===== config.mk =====
export PLATFORM = ihp-sg13g2
export DESIGN_NAME = divider_core
export DESIGN_NICKNAME = d
export VERILOG_FILES = /design/src/rtl/divider_pkg.sv /design/src/rtl/divider_ctrl.sv /design/src/rtl/divider_core.sv
export SDC_FILE = /design/constraint.sdc
export NUM_CORES = 1
export LEC_CHECK = 0
export BUFFER_PORTS_ARGS = -buffer_cell sg13g2_buf_2
export CORE_ASPECT_RATIO = 0.7
export CORE_MARGIN = 24
export CORE_UTILIZATION = 30
export CTS_CLUSTER_DIAMETER = 120
export DETAILED_ROUTE_END_ITERATION = 12
export SETUP_SLACK_MARGIN = 0.2
export SYNTH_ARGS = -nofsm -noshare
export SYNTH_HDL_FRONTEND = slang
export SYNTH_SLANG_ARGS = --single-unit

===== constraint.sdc =====
create_clock -name clk -period 2.3 [get_ports clk]
set_input_delay 0.46 -clock clk [delete_from_list [all_inputs] [get_ports clk]]
set_output_delay 0.46 -clock clk [all_outputs]
set_load 0.01 [all_outputs]

===== src/rtl/divider_pkg.sv =====
// Shared definitions for the restoring divider: controller state encoding
// and the default operand width.
package divider_pkg;

  localparam int DEFAULT_WIDTH = 32;

  typedef enum logic [1:0] {
    IDLE = 2'd0,
    RUN  = 2'd1,
    DONE = 2'd2
  } state_e;

endpackage


===== src/rtl/divider_ctrl.sv =====
// Divider sequencer: IDLE/RUN/DONE state machine and iteration counter,
// producing load, shift and finish strobes for the datapath.
module divider_ctrl
  import divider_pkg::*;
#(
  parameter int WIDTH = DEFAULT_WIDTH
) (
  input  logic clk,
  input  logic Reset,
  input  logic start,
  input  logic div_zero,
  output logic load,
  output logic shift,
  output logic finish,
  output logic busy,
  output logic done
);

  localparam int CW = (WIDTH > 1) ? $clog2(WIDTH) : 1;

  state_e          state_q, state_d;
  logic [CW-1:0]   cnt_q, cnt_d;
  logic            last;

  assign last = (cnt_q == CW'(WIDTH - 1));

  // NOTE: every output of this block gets a default first, so no path can
  // leave a signal unassigned and infer a latch.
  always_comb begin
    state_d = state_q;
    cnt_d   = cnt_q;
    load    = 1'b0;
    shift   = 1'b0;
    finish  = 1'b0;
    unique case (state_q)
      IDLE: begin
        if (start) begin
          load   = 1'b1;
          cnt_d  = '0;
          // A zero divisor skips the iterations and reports straight away.
          finish = div_zero;
          state_d = div_zero ? DONE : RUN;
        end
      end
      RUN: begin
        shift = 1'b1;
        if (last) begin
          finish  = 1'b1;
          cnt_d   = '0;
          state_d = DONE;
        end else begin
          cnt_d = cnt_q + CW'(1);
        end
      end
      DONE:    state_d = IDLE;
      default: state_d = IDLE;
    endcase
  end

  assign busy = (state_q != IDLE);
  assign done = (state_q == DONE);

  // NOTE: sequential state uses non-blocking assignments so every register
  // samples the pre-edge values of its neighbours.
  always_ff @(posedge clk or negedge Reset) begin
    if (!Reset) begin
      state_q <= IDLE;
      cnt_q   <= '0;
    end else begin
      state_q <= state_d;
      cnt_q   <= cnt_d;
    end
  end

endmodule


===== src/rtl/divider_core.sv =====
// Unsigned restoring shift-subtract divider: one quotient bit per RUN cycle,
// results registered separately so they hold steady while iterating.
module divider_core
  import divider_pkg::*;
#(
  parameter int WIDTH = DEFAULT_WIDTH
) (
  input  logic             clk,
  input  logic             Reset,
  input  logic             start,
  input  logic [WIDTH-1:0] dividend,
  input  logic [WIDTH-1:0] divisor,
  output logic             busy,
  output logic             done,
  output logic [WIDTH-1:0] quotient,
  output logic [WIDTH-1:0] remainder,
  output logic             div_by_zero
);

  logic                 load, shift, finish, div_zero;
  logic [WIDTH-1:0]     divisor_q, divisor_d;
  logic [WIDTH-1:0]     quot_q, quot_d, rem_q, rem_d;
  logic [2*WIDTH-1:0]   rq_q, rq_d, rq_step;
  logic                 dbz_q, dbz_d;
  logic [WIDTH:0]       r_shift, diff;

  assign div_zero = (divisor == '0);

  divider_ctrl #(.WIDTH(WIDTH)) u_ctrl (
    .clk      (clk),
    .Reset    (Reset),
    .start    (start),
    .div_zero (div_zero),
    .load     (load),
    .shift    (shift),
    .finish   (finish),
    .busy     (busy),
    .done     (done)
  );

  // The shifted partial remainder keeps its carry-out bit: 2R+1 can exceed
  // WIDTH bits whenever the divisor has its top bit set.
  always_comb begin
    r_shift = rq_q[2*WIDTH-1:WIDTH-1];
    diff    = r_shift - {1'b0, divisor_q};
    if (!diff[WIDTH]) begin
      rq_step = {diff[WIDTH-1:0], rq_q[WIDTH-2:0], 1'b1};
    end else begin
      rq_step = {r_shift[WIDTH-1:0], rq_q[WIDTH-2:0], 1'b0};
    end
  end

  always_comb begin
    rq_d      = rq_q;
    divisor_d = divisor_q;
    quot_d    = quot_q;
    rem_d     = rem_q;
    dbz_d     = dbz_q;
    if (load) begin
      rq_d      = {{WIDTH{1'b0}}, dividend};
      divisor_d = divisor;
      dbz_d     = 1'b0;
    end else if (shift) begin
      rq_d = rq_step;
    end
    if (finish) begin
      if (load) begin
        quot_d = '1;
        rem_d  = dividend;
        dbz_d  = 1'b1;
      end else begin
        quot_d = rq_step[WIDTH-1:0];
        rem_d  = rq_step[2*WIDTH-1:WIDTH];
      end
    end
  end

  always_ff @(posedge clk or negedge Reset) begin
    if (!Reset) begin
      rq_q      <= '0;
      divisor_q <= '0;
      quot_q    <= '0;
      rem_q     <= '0;
      dbz_q     <= 1'b0;
    end else begin
      rq_q      <= rq_d;
      divisor_q <= divisor_d;
      quot_q    <= quot_d;
      rem_q     <= rem_d;
      dbz_q     <= dbz_d;
    end
  end

  assign quotient    = quot_q;
  assign remainder   = rem_q;
  assign div_by_zero = dbz_q;

endmodule


# --- Word-level counts from Yosys, hierarchy flattened ---
# Cells that the tools add are included.
word_totals:
  regBits: 168
  in_bits: 67
  output_inout_bits: 67
  word_cells: 42
classes:
  n_addsub: 2
  eq_ne: 5
  mux: 21
  reduce_logical: 7
ops:
  columns: ["cell", "count"]
  rows:
  - ["2-to-1 mux 64 bit", 3]
  - ["2-to-1 mux 32 bit", 2]
  - ["subtractor 33 x 32 -> 33 bit", 1]
  - ["logical NOT 32 bit", 1]
  - ["2-to-1 mux 5 bit", 2]
  - ["case mux 5 bit (2 select lines)", 1]
  - ["2-to-1 mux 1 bit", 8]
  - ["2-to-1 mux 2 bit", 3]
  - ["nonzero test 2 bit", 3]
  - ["adder 5 x 1 -> 5 bit, second input constant", 1]
  - ["equality test 5 bit, second input constant", 1]
  - ["case mux 2 bit (2 select lines)", 1]
  - ["AND reduction 2 bit", 2]
  - ["equality test 2 x 1 -> 1 bit, second input constant", 1]
  - ["equality test 2 bit, second input constant", 1]
  - ["logical NOT 2 bit", 1]
  - ["!= test 2 x 1 -> 1 bit, second input constant", 1]
  - ["!= test 2 bit, second input constant", 1]
  - ["case mux 1 bit (2 select lines)", 1]

# --- Depth between registers and ports, before layout ---
# Gate-level depths: netlist of the first run.
depth:
  word_depth: 5
  depth_mapped: 15

# --- By module ---
# Synthesis of the first run repeated with hierarchy kept, for this count alone.
unflattened:
  cells_unflattened: 1072
  hier_area_um2: 17062.4
modules_own_cells:
  columns: ["mod", "n_inst", "cells_per_inst", "area_per_inst_um2"]
  rows:
  - ["divider_core", 1, 1025, 16318.5]
  - ["divider_ctrl", 1, 47, 743.9]

# --- Least setup slack after synthesis of the first run ---
# No wires, ideal clock.
synth_path:
  path_kind: "register -> register"
  startpoint: "register divisor_q[10]"
  endpoint: "register rq_q[49]"
  setup_time_ns: 0.130
  t_arrival_ns: 1.745
  setup_slack_ns: 0.426
  path_stages_with_launch: 16
  period_less_slack_ns: 1.874
  cell_sequence: "dfrbpq_1 > buf_2 > nor2b_1 > nand3b_1 > or4_1 > a21o_2 > buf_8 > nand4_1 > and3_1 > buf_8 > a21o_2 > a21oi_2 > buf_8 > nor3_2 > mux2_1 > o21ai_1"
synth_via:
  elab_chain_len: 4
synth_lines:
  columns: ["element", "line_no", "rtl"]
  rows:
  - ["from (decl)", "divider_core.sv:21", "logic [WIDTH-1:0] divisor_q, divisor_d;"]
  - ["from (signal assigned)", "divider_core.sv:87", "divisor_q <= divisor_d;"]
  - ["subtractor 33 x 32 -> 33 bit", "divider_core.sv:45", "diff = r_shift - {1'b0, divisor_q};"]
  - ["2-to-1 mux 64 bit", "divider_core.sv:46", "if (!diff[WIDTH]) begin"]
  - ["2-to-1 mux 64 bit", "divider_core.sv:63", "end else if (shift) begin"]
  - ["2-to-1 mux 64 bit", "divider_core.sv:59", "if (load) begin"]
  - ["to (signal assigned)", "divider_core.sv:86", "rq_q <= rq_d;"]
  - ["to (decl)", "divider_core.sv:23", "logic [2*WIDTH-1:0] rq_q, rq_d, rq_step;"]
# No other way between the ends. The select of a mux whose other input is x is not followed.
# A chain may end at the register's enable or synchronous reset.

# --- Worst setup path in the final report of the first run ---
layout_path:
  startpoint: "register divisor_q[21]"
  endpoint: "register rem_q[11], in the netlist remainder[11]"
layout_via:
  elab_chain_len: 3
layout_lines:
  columns: ["element", "line_no", "rtl"]
  rows:
  - ["subtractor 33 x 32 -> 33 bit", "divider_core.sv:45", null]
  - ["2-to-1 mux 64 bit", "divider_core.sv:46", null]
  - ["2-to-1 mux 32 bit", "divider_core.sv:67", "if (load) begin"]
  - ["to (signal assigned)", "divider_core.sv:89", "rem_q <= rem_d;"]
  - ["to (decl)", "divider_core.sv:22", "logic [WIDTH-1:0] quot_q, quot_d, rem_q, rem_d;"]
# No other way between the ends.

==> results of run 1 <==
-- registers in the layout, indices dropped and copies added, names as in the netlist --
register	flops
rq_q	64
divisor_q	32
remainder	32
div_by_zero	1
u_ctrl.state_q	2
u_ctrl.cnt_q	5
quotient	32
-- final timing paths --
kind / endpoint / slack [ps] / depth (start not counted)
setup / recovery: remainder[11] / 150 / 13
hold / removal: quotient[2] / 280 / 2
setup reg to reg: remainder[11] / 150 / 13
hold reg to reg: quotient[2] / 280 / 2
max in group asynchronous: rq_q[7] / 1150 / 4
min in group asynchronous: rq_q[24] / 630 / 2
-- metrics by stage --
step / total power [mW] / setup TNS, ps / area (sq um) / hold WS, ps / setup WS (ps)
2_1_floorplan: 11.2 / 0 / 17900 / 263 / 426
3_3_place_gp: 12.9 / -34.3 / 19400 / 275 / -20.0
3_5_place_dp: 13.1 / -184 / 19400 / 278 / -53.5
4_1_cts: 17.4 / 0 / 21700 / 285 / 190
5_1_grt: 19.2 / 0 / 22400 / 295 / 4.69
6_report: 18.3 / 0 / 22400 / 283 / 150
-- kinds of logic (layout without fill, tap and decap cells) --
family | after synthesis | in the layout | synth area share [%]
xor gates and xnor gates | 64 | 64 | 5.18
muxes | 29 | 29 | 2.95
and+or+nand+nor | 467 | 467 | 24.4
DFF | 168 | 168 | 45.9
AOI/OAI and AO/OA | 224 | 224 | 13.0
buffers and inverters | 198 | 505 | 8.57
-- placed cells by master, fill, tap and decap left out, types with 3 or more instances in the layout --
master,n
buf_1,186
dfrbpq_1,153
buf_2,153
nand2_1,120
inv_1,100
a22oi_1,74
nand3_1,73
o21ai_1,72
xnor2_1,50
buf_16,49
nand4_1,41
a21oi_1,40
nand2b_1,39
nor2_1,34
mux2_1,26
nor3_2,22
nor2b_1,21
nor3_1,20
and2_1,16
or4_1,16
a21o_1,15
dfrbpq_2,15
nand3b_1,14
xor2_1,14
buf_8,11
nor4_1,10
a221oi_1,10
a21oi_2,10
or2_1,9
nand2b_2,6
and3_1,5
and4_1,5
and3_2,4
buf_4,4
nor4_2,3
nor2b_2,3
a21o_2,3
mux2_2,3
-- cell type report --
| type | count | area (sq um) |
|---|---|---|
| clock buffer | 49 | 2220 |
| clock inverter | 8 | 43.5 |
| fill | 3702 | 36100 |
| inverter | 94 | 515 |
| multi-input combinational | 784 | 8310 |
| sequential | 168 | 8260 |
| timing repair buffer | 354 | 3060 |
-- per-layer routing --
| layer | up-vias | part of all wire (%) | GRT usage (%) |
|---|---|---|---|
| Metal2 | 4319 | 49 | 15.3 |
| Metal5 | - | 0 | 0 |
| Metal4 | 0 | 2.2 | 0.0245 |
| Metal1 | 4726 | - | - |
| Metal3 | 205 | 49 | 12.6 |
-- power by group --
part / internal (mW) / total (mW) / switching (mW)
Sequential: 5.81 / 6.65 / 0.841
Clock: 3.09 / 4.27 / 1.17
Combinational: 3.42 / 7.36 / 3.94
Total: 12.3 / 18.3 / 5.95
-- worst reg2reg max path, stage delays in order, from the launching register on --
cell and delay [ps]:
dfrbpq_2 210, inv_2 40, a221oi_1 220, nor4_2 80
or4_1 250, a221oi_1 210, nand3b_1 170, a21o_2 180
a21oi_2 190, buf_8 150, buf_8 80, nor3_2 40
or4_1 170, nand4_1 50
-- cell usage after synthesis (10+ instances only) --
| library cell | instances |
|---|---|
| a21o_1 | 15 |
| a21oi_1 | 43 |
| a221oi_1 | 10 |
| a22oi_1 | 74 |
| and2_1 | 16 |
| buf_1 | 70 |
| buf_2 | 11 |
| buf_4 | 13 |
| dfrbpq_1 | 168 |
| inv_1 | 94 |
| mux2_1 | 28 |
| nand2_1 | 120 |
| nand2b_1 | 44 |
| nand3_1 | 73 |
| nand3b_1 | 14 |
| nand4_1 | 41 |
| nor2_1 | 34 |
| nor2b_1 | 23 |
| nor3_1 | 29 |
| nor3_2 | 13 |
| nor4_1 | 13 |
| o21ai_1 | 72 |
| or4_1 | 16 |
| xnor2_1 | 50 |
| xor2_1 | 14 |
-- timing repair --
action,CTS,global route
setup endpoints to repair,27,91
setup buffers,1,50
gates resized for setup,4,66
pin swaps,5,50
cloned,0,0
==> reports/metrics.csv, run 1 <==
stage,metric,value,unit
sta,clock-skew-final,13.2,ps
sta,tightest_slew,318,ps
synth,yosys_register_bits,168,
sta,min_period,2150,ps
routing,metal3_length,22.9,mm
grt,grt_antenna_before_repair,0,
synth,synth-main-ff-cell,dfrbpq_1,
routing,drc_errors,0,
finish,nets,1518,
floorplanning,dieArea,85900,sq um
worst_setup_path,worstPathCellList,"inv_2, a221oi_1, nor4_2, or4_1, a221oi_1, nand3b_1, a21o_2, a21oi_2, buf_8, buf_8, nor3_2, or4_1, nand4_1",
routing,detail_route.wl_per_cell,32.2,um
routing,routed_wl,46.9,mm
worst_setup_path,critPathMaxStageDelay,250,ps
clocking,ctsHoldBuffers,0,
sta,slew_viol_final,0,
floorplanning,start_util,30.7,%
worst_setup_path,arrival,2320,ps
flow_run,cap_viol_max_count,0,
synth,synth_top_area_share,45.9,%
finish,drive_above_1_share,20.0,%
sta,slew_headroom,87.3,%
routing,num_vias,9250,
place,gp_congestion,0.549,
place,dp_cells,1349,
worst_setup_path,critPathMaxFanout,7,
worst_setup_path,crit_start,divisor_q[21],
floorplanning,ios,134,
finish,syn_to_final_growth,25.0,%
floorplanning,row_count,53,
routing,drt_iter0_markers,456,
clocking,clkLatencyLatePin,300,ps
sta,hold_viol,0,
hold_path,holdCritPathClass,flop to flop,
routing,dr.pass1.iters,4,
floorplanning,nWellTaps,0,
routing,routed_via_density,6.35,
place,hpwl,37.6,mm
synth,ys_warn_count,1,
synth,yosys-top-cells-area,"dfrbpq_1 46%, nand2_1 4.9%, a22oi_1 4.5%, xnor2_1 4.1%, nand3_1 3.7%",
grt,grt_pass1_wl,68.9,mm
routing,wl_metal2,22.9,mm
clocking,root_buffer,buf_16,
hold_path,min-delay-start,quotient[2],
floorplanning,dieHeight,253,um
finish,finish.utilization,38.3,%
worst_setup_path,slowest_stage,or4_1,
sta,rsz0062_at_grt,yes,
grt,track_usage,6.93,%
sta,setup_violations,0,
synth,syn_nets,1217,
worst_setup_path,crit_required,2470,ps
run_status,status,"complete, but fails checks",
grt,grt_start_max_net_pins,17,
synth,synth_area_per_cell,15.6,sq um
run_status,violations,max-fanout violations,
worst_setup_path,crit_path_end_kind,flop,
clocking,cts_tree,done,
finish,antennaDiodeCount,0,
grt,grt_pass1_vias,9454,
clocking,numCtsBuffers,49,
floorplanning,fp.dieW,340,um
synth,syn_area,17900,sq um
power,p_per_area,816,nW/um^2
synth,synth_cell_types,38,
place,portBuffers,133,
synth,synth_area_leader_cell,dfrbpq_1,
clocking,path_clk_slew,20,ps
sta,finalCritPeriodShare,93.5,%
floorplanning,fp.coreArea,58500,sq um
worst_setup_path,cp.buffers_inverters,3,
sta,drv_fanout,1,
clocking,htreeDepth,5,
worst_setup_path,reg2reg_from,divisor_q[21],
power,p_leak,2400,nW
routing,drtAntennaViolNets,0,
routing,wl_metal4,1.04,mm
power,ir_worst_vdd,16100,uV
finish,final_cell_count_no_fill,1457,
worst_setup_path,cp-start-kind,flop,
clocking,cts_buffer_depth,3,
worst_setup_path,crit_type,flop to flop,
synth,ys_seq_area_share,45.9,%
grt,overflow,0,
worst_setup_path,crit_family,compound AO/OA/AOI/OAI gates,
sta,max_freq,465,MHz
clocking,cts_sinks,168,
synth,syn_inst,1150,
No activity file was read; power rests on OpenSTA's default activity.
==> run 2, diff against run 1 <==
--- a/config.mk
+++ b/config.mk
@@ -7,7 +7,6 @@
 export LEC_CHECK = 0
 export BUFFER_PORTS_ARGS = -buffer_cell sg13g2_buf_2
 export CORE_ASPECT_RATIO = 0.7
-export CORE_MARGIN = 24
 export CORE_UTILIZATION = 30
 export CTS_CLUSTER_DIAMETER = 120
 export DETAILED_ROUTE_END_ITERATION = 12
==> run 2 against run 1 <==
Effect of this change: the flow still finishes with violations (max-fanout violations); die area decreased by 8.8%; wire length shrank 0.20%; non-clock buffer count is the same; clock skew is 15 ps higher; core utilization up 0.10 points; register-to-register slack improved by 20 ps; critical path depth rose by 4; maximum frequency is 0.93% higher; setup slack better by 20 ps; design area increased by 0.27%; first-iteration DRC count is 8.3% higher; flip-flop and latch count stayed put.
==> reports/metrics.csv, run 2 (synthesized netlist as in run 1, its figures left out) <==
stage,metric,value,unit,change
run_status,status,"complete, but fails checks",,unchanged
run_status,violations,max-fanout violations,,unchanged
floorplanning,nWellTaps,0,,unchanged
worst_setup_path,crit_start,divisor_q[0],,was divisor_q[21]
hold_path,min-delay-start,quotient[22],,was quotient[2]
worst_setup_path,crit_required,2490,ps,was 2470 ps
worst_setup_path,arrival,2320,ps,about the same
place,portBuffers,133,,unchanged
worst_setup_path,critPathMaxFanout,5,,was 7
worst_setup_path,cp-start-kind,flop,,unchanged
finish,antennaDiodeCount,0,,unchanged
place,hpwl,37.0,mm,was 37.6 mm
grt,grt_start_max_net_pins,17,,unchanged
clocking,clkLatencyLatePin,310,ps,was 300 ps
grt,grt_pass1_vias,9595,,was 9454
routing,drc_errors,0,,unchanged
finish,nets,1518,,unchanged
grt,overflow,0,,unchanged
floorplanning,dieArea,78400,sq um,was 85900 sq um
grt,track_usage,7.65,%,was 6.93%
clocking,root_buffer,buf_16,,unchanged
finish,fillCellCount,3699,,was 3702
sta,tightest_slew,466,ps,was 318 ps
grt,grt.busiest_layer,Metal2,,unchanged
power,finalPower,18.4,mW,was 18.3 mW
hold_path,holdCritPathClass,flop to flop,,unchanged
worst_setup_path,ff2ff_path_depth,17,,was 13
power,p_leak,2400,nW,about the same
floorplanning,ios,134,,unchanged
power,ir_worst_vdd,11600,uV,was 16100 uV
sta,setup_violations,0,,unchanged
sta,hold_viol,0,,unchanged
grt,gr-usage-metal2,17.2,%,was 15.3%
floorplanning,row_count,53,,unchanged
clocking,cts_buffer_depth,3,,unchanged
worst_setup_path,rr_endpoint,remainder[10],,was remainder[11]
floorplanning,fp.dieW,327,um,was 340 um
clocking,htreeDepth,5,,unchanged
place,gp_congestion,0.540,,was 0.549
clocking,cts_tree,done,,unchanged
grt,grt_antenna_before_repair,0,,unchanged
floorplanning,fp.coreArea,58500,sq um,unchanged
finish,regMostFlops,rq_q,,unchanged
grt,grtUsagemetal3,13.7,%,was 12.6%
sta,slew_headroom,81.4,%,was 87.3%
routing,drtAntennaViolNets,0,,unchanged
worst_setup_path,crit_end,remainder[10],,was remainder[11]
grt,metal4_usage,0.0163,%,was 0.0245%
sta,max_freq,470,MHz,was 465 MHz
routing,detail_route.wl_per_cell,32.1,um,was 32.2 um
sta,rsz0062_at_grt,yes,,unchanged
sta,setup-tns-final,0,ps,unchanged
routing,wl_metal2,23.3,mm,was 22.9 mm
sta,finalCritPeriodShare,92.6,%,was 93.5%
floorplanning,dieHeight,240,um,was 253 um
sta,drv_fanout,1,,unchanged
routing,metal3_length,22.4,mm,was 22.9 mm
finish,final_common_cell,buf_1,,unchanged
worst_setup_path,reg2reg_slack,170,ps,was 150 ps
routing,num_vias,9215,,was 9250
sta,clock-skew-final,27.9,ps,was 13.2 ps
worst_setup_path,reg2reg_from,divisor_q[0],,was divisor_q[21]
flow_run,cap_viol_max_count,0,,unchanged
routing,dr.pass1.iters,6,,was 4
floorplanning,start_util,30.7,%,unchanged
finish,drive_above_1_share,20.4,%,was 20.0%
routing,wl_metal4,1.12,mm,was 1.04 mm
power,p_per_area,817,nW/um^2,was 816 nW/um^2
routing,routed_via_density,6.32,,was 6.35
finish,syn_to_final_growth,25.3,%,was 25.0%
routing,routed_wl,46.8,mm,was 46.9 mm
worst_setup_path,crit_path_end_kind,flop,,unchanged
clocking,numCtsBuffers,49,,unchanged
grt,grt_pass1_wl,69.2,mm,was 68.9 mm
finish,layout_common_cells,"178 x buf_1, 155 x buf_2, 154 x dfrbpq_1",,"was 186 x buf_1, 153 x dfrbpq_1, 153 x buf_2"
worst_setup_path,crit_type,flop to flop,,unchanged
sta,slew_viol_final,0,,unchanged
clocking,path_clk_slew,20,ps,about the same
sta,min_period,2130,ps,was 2150 ps
routing,drt_iter0_markers,494,,was 456
finish,largest_register_ffs,64,,unchanged
finish,regArea,8260,sq um,about the same
finish,multi_input_area,8290,sq um,was 8310 sq um
clocking,cts_sinks,168,,unchanged
-- run 2: cell count changes in the layout (fill, tap and decap cells not counted), moves of 3 or more --
cell,before,now
and3_2,4,1
buf_4,4,9
nor2b_1,21,18
buf_1,186,178
and3_1,5,8
nor2b_2,3,6
-- run 2: metal layers --
metal   part of all wire, %  vias up
Metal1                    -     4714
Metal2                   50     4285
Metal3                   48      208
Metal4                  2.4        8
Metal5                0.070        -
-- run 2: repair_timing --
item	CTS	global route
resized for setup	8	60
hold buffers	0	0
setup buffers	5	39
endpoints found under the setup margin	50	66
pin swaps	2	63
-- run 2: report_power, final --
group	internal, mW	switching (mW)
clock	3.09	1.19
combinational	3.46	4.02
sequential	5.81	0.784
-- run 2: critical path, stage by stage (launching register included) --
cell,delay [ps]
dfrbpq_1,170
nor2b_2,170
a221oi_1,120
a21oi_1,110
buf_1,90
buf_1,70
buf_1,70
buf_1,80
buf_1,70
and2_1,110
nor4_1,60
or2_1,150
o21ai_1,150
xor2_1,160
nand3_1,120
buf_4,110
or4_1,150
nand4_1,50
-- run 2: final cells by class --
class / count / area share, %
clock buffers: 49 / 9.89
clock inverters: 8 / 0.194
inverters: 94 / 2.29
multi-input cells: 784 / 36.9
flip-flops and latches: 168 / 36.7
repair buffers: 354 / 13.9
-- run 2: through the flow --
stage | util [%] | worst slack, ps | std cells | hold WS, ps | area, sq um
2_1_floorplan | - | 426 | 1150 | 263 | 17900
3_3_place_gp | 33.4 | 77.1 | 1356 | 276 | 19500
3_5_place_dp | 33.4 | 92.6 | 1356 | 278 | 19500
4_1_cts | 37.4 | 197 | 1418 | 282 | 21900
5_1_grt | 38.4 | 43.5 | 1457 | 257 | 22500
6_report | 38.4 | 170 | 1457 | 283 | 22500
-- run 2: how the worst min path moves through the flow --
stage	to	slack, ps	cells after the start
floorplan	u_ctrl.state_q[0]	260	1
global placement	quotient[7]	280	2
detailed placement	quotient[28]	280	2
CTS	quotient[10]	280	2
global route	divisor_q[4]	260	3
finish	quotient[22]	280	2
==> run 3, diff against run 2 <==
--- a/config.mk
+++ b/config.mk
@@ -6,7 +6,6 @@
 export NUM_CORES = 1
 export LEC_CHECK = 0
 export BUFFER_PORTS_ARGS = -buffer_cell sg13g2_buf_2
-export CORE_ASPECT_RATIO = 0.7
 export CORE_UTILIZATION = 30
 export CTS_CLUSTER_DIAMETER = 120
 export DETAILED_ROUTE_END_ITERATION = 12
==> run 3 against run 2 <==
Effect of this change: the flow still finishes with violations (max-fanout violations); power down 6.6%; sequential share of layout area up 1.4 points; flip-flop and latch count unchanged; first-iteration DRC count up 21%; count of clock-buffer cells in the layout unchanged; via count down 0.16%; core utilization down 1.7 points; maximum frequency up 1.1%; clock power down 28%; combinational power about the same; critical path type unchanged; highest routed layer unchanged.
==> reports/metrics.csv, run 3 (synthesized netlist as in run 1, its figures left out) <==
stage,metric,value,unit,change
run_status,status,"complete, but fails checks",,unchanged
run_status,violations,max-fanout violations,,unchanged
grt,grt_pass1_vias,9144,,was 9595
floorplanning,start_util,30.4,%,was 30.7%
finish,largest_register_ffs,64,,unchanged
floorplanning,ios,134,,unchanged
routing,wl_metal2,22.1,mm,was 23.3 mm
sta,min_period,2110,ps,was 2130 ps
sta,setup-tns-final,0,ps,unchanged
sta,hold_viol,0,,unchanged
finish,fin_area,21600,sq um,was 22500 sq um
place,portBuffers,133,,unchanged
sta,finalCritPeriodShare,91.6,%,was 92.6%
routing,num_vias,9200,,was 9215
clocking,root_buffer,buf_8,,was buf_16
place,placed_cell_area,19600,sq um,was 19500 sq um
routing,drtAntennaViolNets,0,,unchanged
grt,grt_antenna_before_repair,0,,unchanged
power,ir_worst_vdd,24800,uV,was 11600 uV
finish,layout_common_cells,"160 x buf_2, 156 x dfrbpq_1, 148 x buf_1",,"was 178 x buf_1, 155 x buf_2, 154 x dfrbpq_1"
finish,nets,1496,,was 1518
clocking,numCtsBuffers,49,,unchanged
place,gp_congestion,0.496,,was 0.540
routing,dr.pass1.iters,5,,was 6
routing,drt_iter0_markers,597,,was 494
finish,final_common_cell,buf_2,,was buf_1
floorplanning,fp.coreArea,59000,sq um,was 58500 sq um
worst_setup_path,crit_type,flop to flop,,unchanged
finish,antennaDiodeCount,0,,unchanged
grt,overflow,0,,unchanged
power,p_per_area,793,nW/um^2,was 817 nW/um^2
sta,slew_headroom,79.7,%,was 81.4%
worst_setup_path,arrival,2330,ps,was 2320 ps
clocking,htreeDepth,5,,unchanged
finish,drive_above_1_share,20.4,%,about the same
sta,setup_ws,193,ps,was 170 ps
sta,drv_fanout,1,,unchanged
place,place_ws,127,ps,was 92.6 ps
flow_run,cap_viol_max_count,0,,unchanged
clocking,clkLatencyLatePin,380,ps,was 310 ps
worst_setup_path,cp-start-kind,flop,,unchanged
routing,wl_metal4,1.47,mm,was 1.12 mm
floorplanning,row_count,64,,was 53
clocking,cts_sinks,168,,unchanged
finish,regMostFlops,rq_q,,unchanged
power,finalPower,17.2,mW,was 18.4 mW
sta,slew_viol_final,0,,unchanged
grt,grt_start_max_net_pins,17,,unchanged
sta,rsz0062_at_grt,yes,,unchanged
routing,routed_via_density,6.41,,was 6.32
worst_setup_path,critPathMaxFanout,7,,was 5
worst_setup_path,crit_required,2530,ps,was 2490 ps
floorplanning,fp.dieW,279,um,was 327 um
finish,fillCellCount,3766,,was 3699
hold_path,holdCritPathClass,input pin to flop,,was flop to flop
routing,drc_errors,0,,unchanged
sta,tightest_slew,509,ps,was 466 ps
routing,detail_route.wl_per_cell,31.7,um,was 32.1 um
floorplanning,dieHeight,279,um,was 240 um
clocking,cts_buffer_depth,3,,unchanged
routing,routed_wl,45.5,mm,was 46.8 mm
grt,grt_pass1_wl,66.5,mm,was 69.2 mm
routing,metal3_length,21.9,mm,was 22.4 mm
sta,max_freq,475,MHz,was 470 MHz
place,hpwl,36.7,mm,was 37.0 mm
sta,setup_violations,0,,unchanged
clocking,cts_tree,done,,unchanged
finish,syn_to_final_growth,20.7,%,was 25.3%
floorplanning,nWellTaps,0,,unchanged
worst_setup_path,crit_path_end_kind,flop,,unchanged
floorplanning,dieArea,78100,sq um,was 78400 sq um
clocking,path_clk_slew,30,ps,was 20 ps
power,p_leak,2470,nW,was 2400 nW
sta,clock-skew-final,16.5,ps,was 27.9 ps
grt,track_usage,7.50,%,was 7.65%
==> run 3: changes by cell type in the layout (fill, tap and decap cells not counted), moves of 2 or more <==
cell / change
dfrbpq_2: -2
nand2b_1: +5
buf_4: -3
nand2b_2: -5
buf_8: +38
nor2b_2: -4
nor2b_1: +4
dfrbpq_1: +2
buf_1: -30
buf_2: +5
buf_16: -32
==> run 3: critical path, stage by stage, from the launching register on <==
cell and delay (ps):
dfrbpq_1 250, nand2b_2 100, o21ai_1 220, nand3b_1 130, nand3b_1 150, nor2_2 110
and3_2 190, a21oi_2 50, nor3_2 220, buf_8 160, buf_1 80, nor3_2 40
xnor2_1 140, o21ai_1 130
==> run 3: power by group <==
part | internal, mW | switching (mW) | total, mW
registers | 5.80 | 0.830 | 6.63
logic | 3.48 | 3.97 | 7.45
clock network | 2.07 | 0.997 | 3.07
==> run 3: through the flow <==
step / utilization (%) / hold WS [ps] / cells
after CTS: 35.9 / 243 / 1414
after floorplan: - / 263 / 1150
after global placement: 33.2 / 273 / 1352
after global routing: 36.7 / 230 / 1435
final: 36.7 / 263 / 1435
after detailed placement: 33.2 / 275 / 1352
==> run 3: layer usage <==
metal | vias up | global-route usage [%] | part of all wire [%]
Metal5 | - | 0 | 0.079
Metal4 | 2 | 0 | 3.2
Metal3 | 244 | 13.0 | 48
Metal2 | 4284 | 17.4 | 49
Metal1 | 4670 | - | -
==> run 3: final cells by class <==
cell class / count / area [sq um] / share of cell area [%]
Multi-Input combinational cell: 784 / 8240 / 38.1
Timing Repair Buffer: 332 / 3080 / 14.2
Clock inverter: 8 / 43.5 / 0.201
Clock buffer: 49 / 1500 / 6.95
Sequential cell: 168 / 8250 / 38.1
Inverter: 94 / 515 / 2.38
==> run 3: what timing repair did <==
action | in CTS | in global routing
pin swaps | 6 | 50
endpoints found under the setup margin | 15 | 64
setup buffers | 5 | 21
cloned | 0 | 0
resized for setup | 10 | 45
hold buffers | 0 | 0
==> run 3: worst paths after layout <==
check | from | to | slack [ps] | cells past startpoint
setup / recovery | rq_q[43] | rq_q[41] | 190 | 13
hold / removal | divisor[21] | divisor_q[21] | 260 | 3
setup reg to reg | rq_q[43] | rq_q[41] | 190 | 13
hold reg to reg | quotient[12] | quotient[12] | 280 | 2
max in group asynchronous | Reset | remainder[3] | 1210 | 4
min in group asynchronous | Reset | divisor_q[25] | 360 | 1
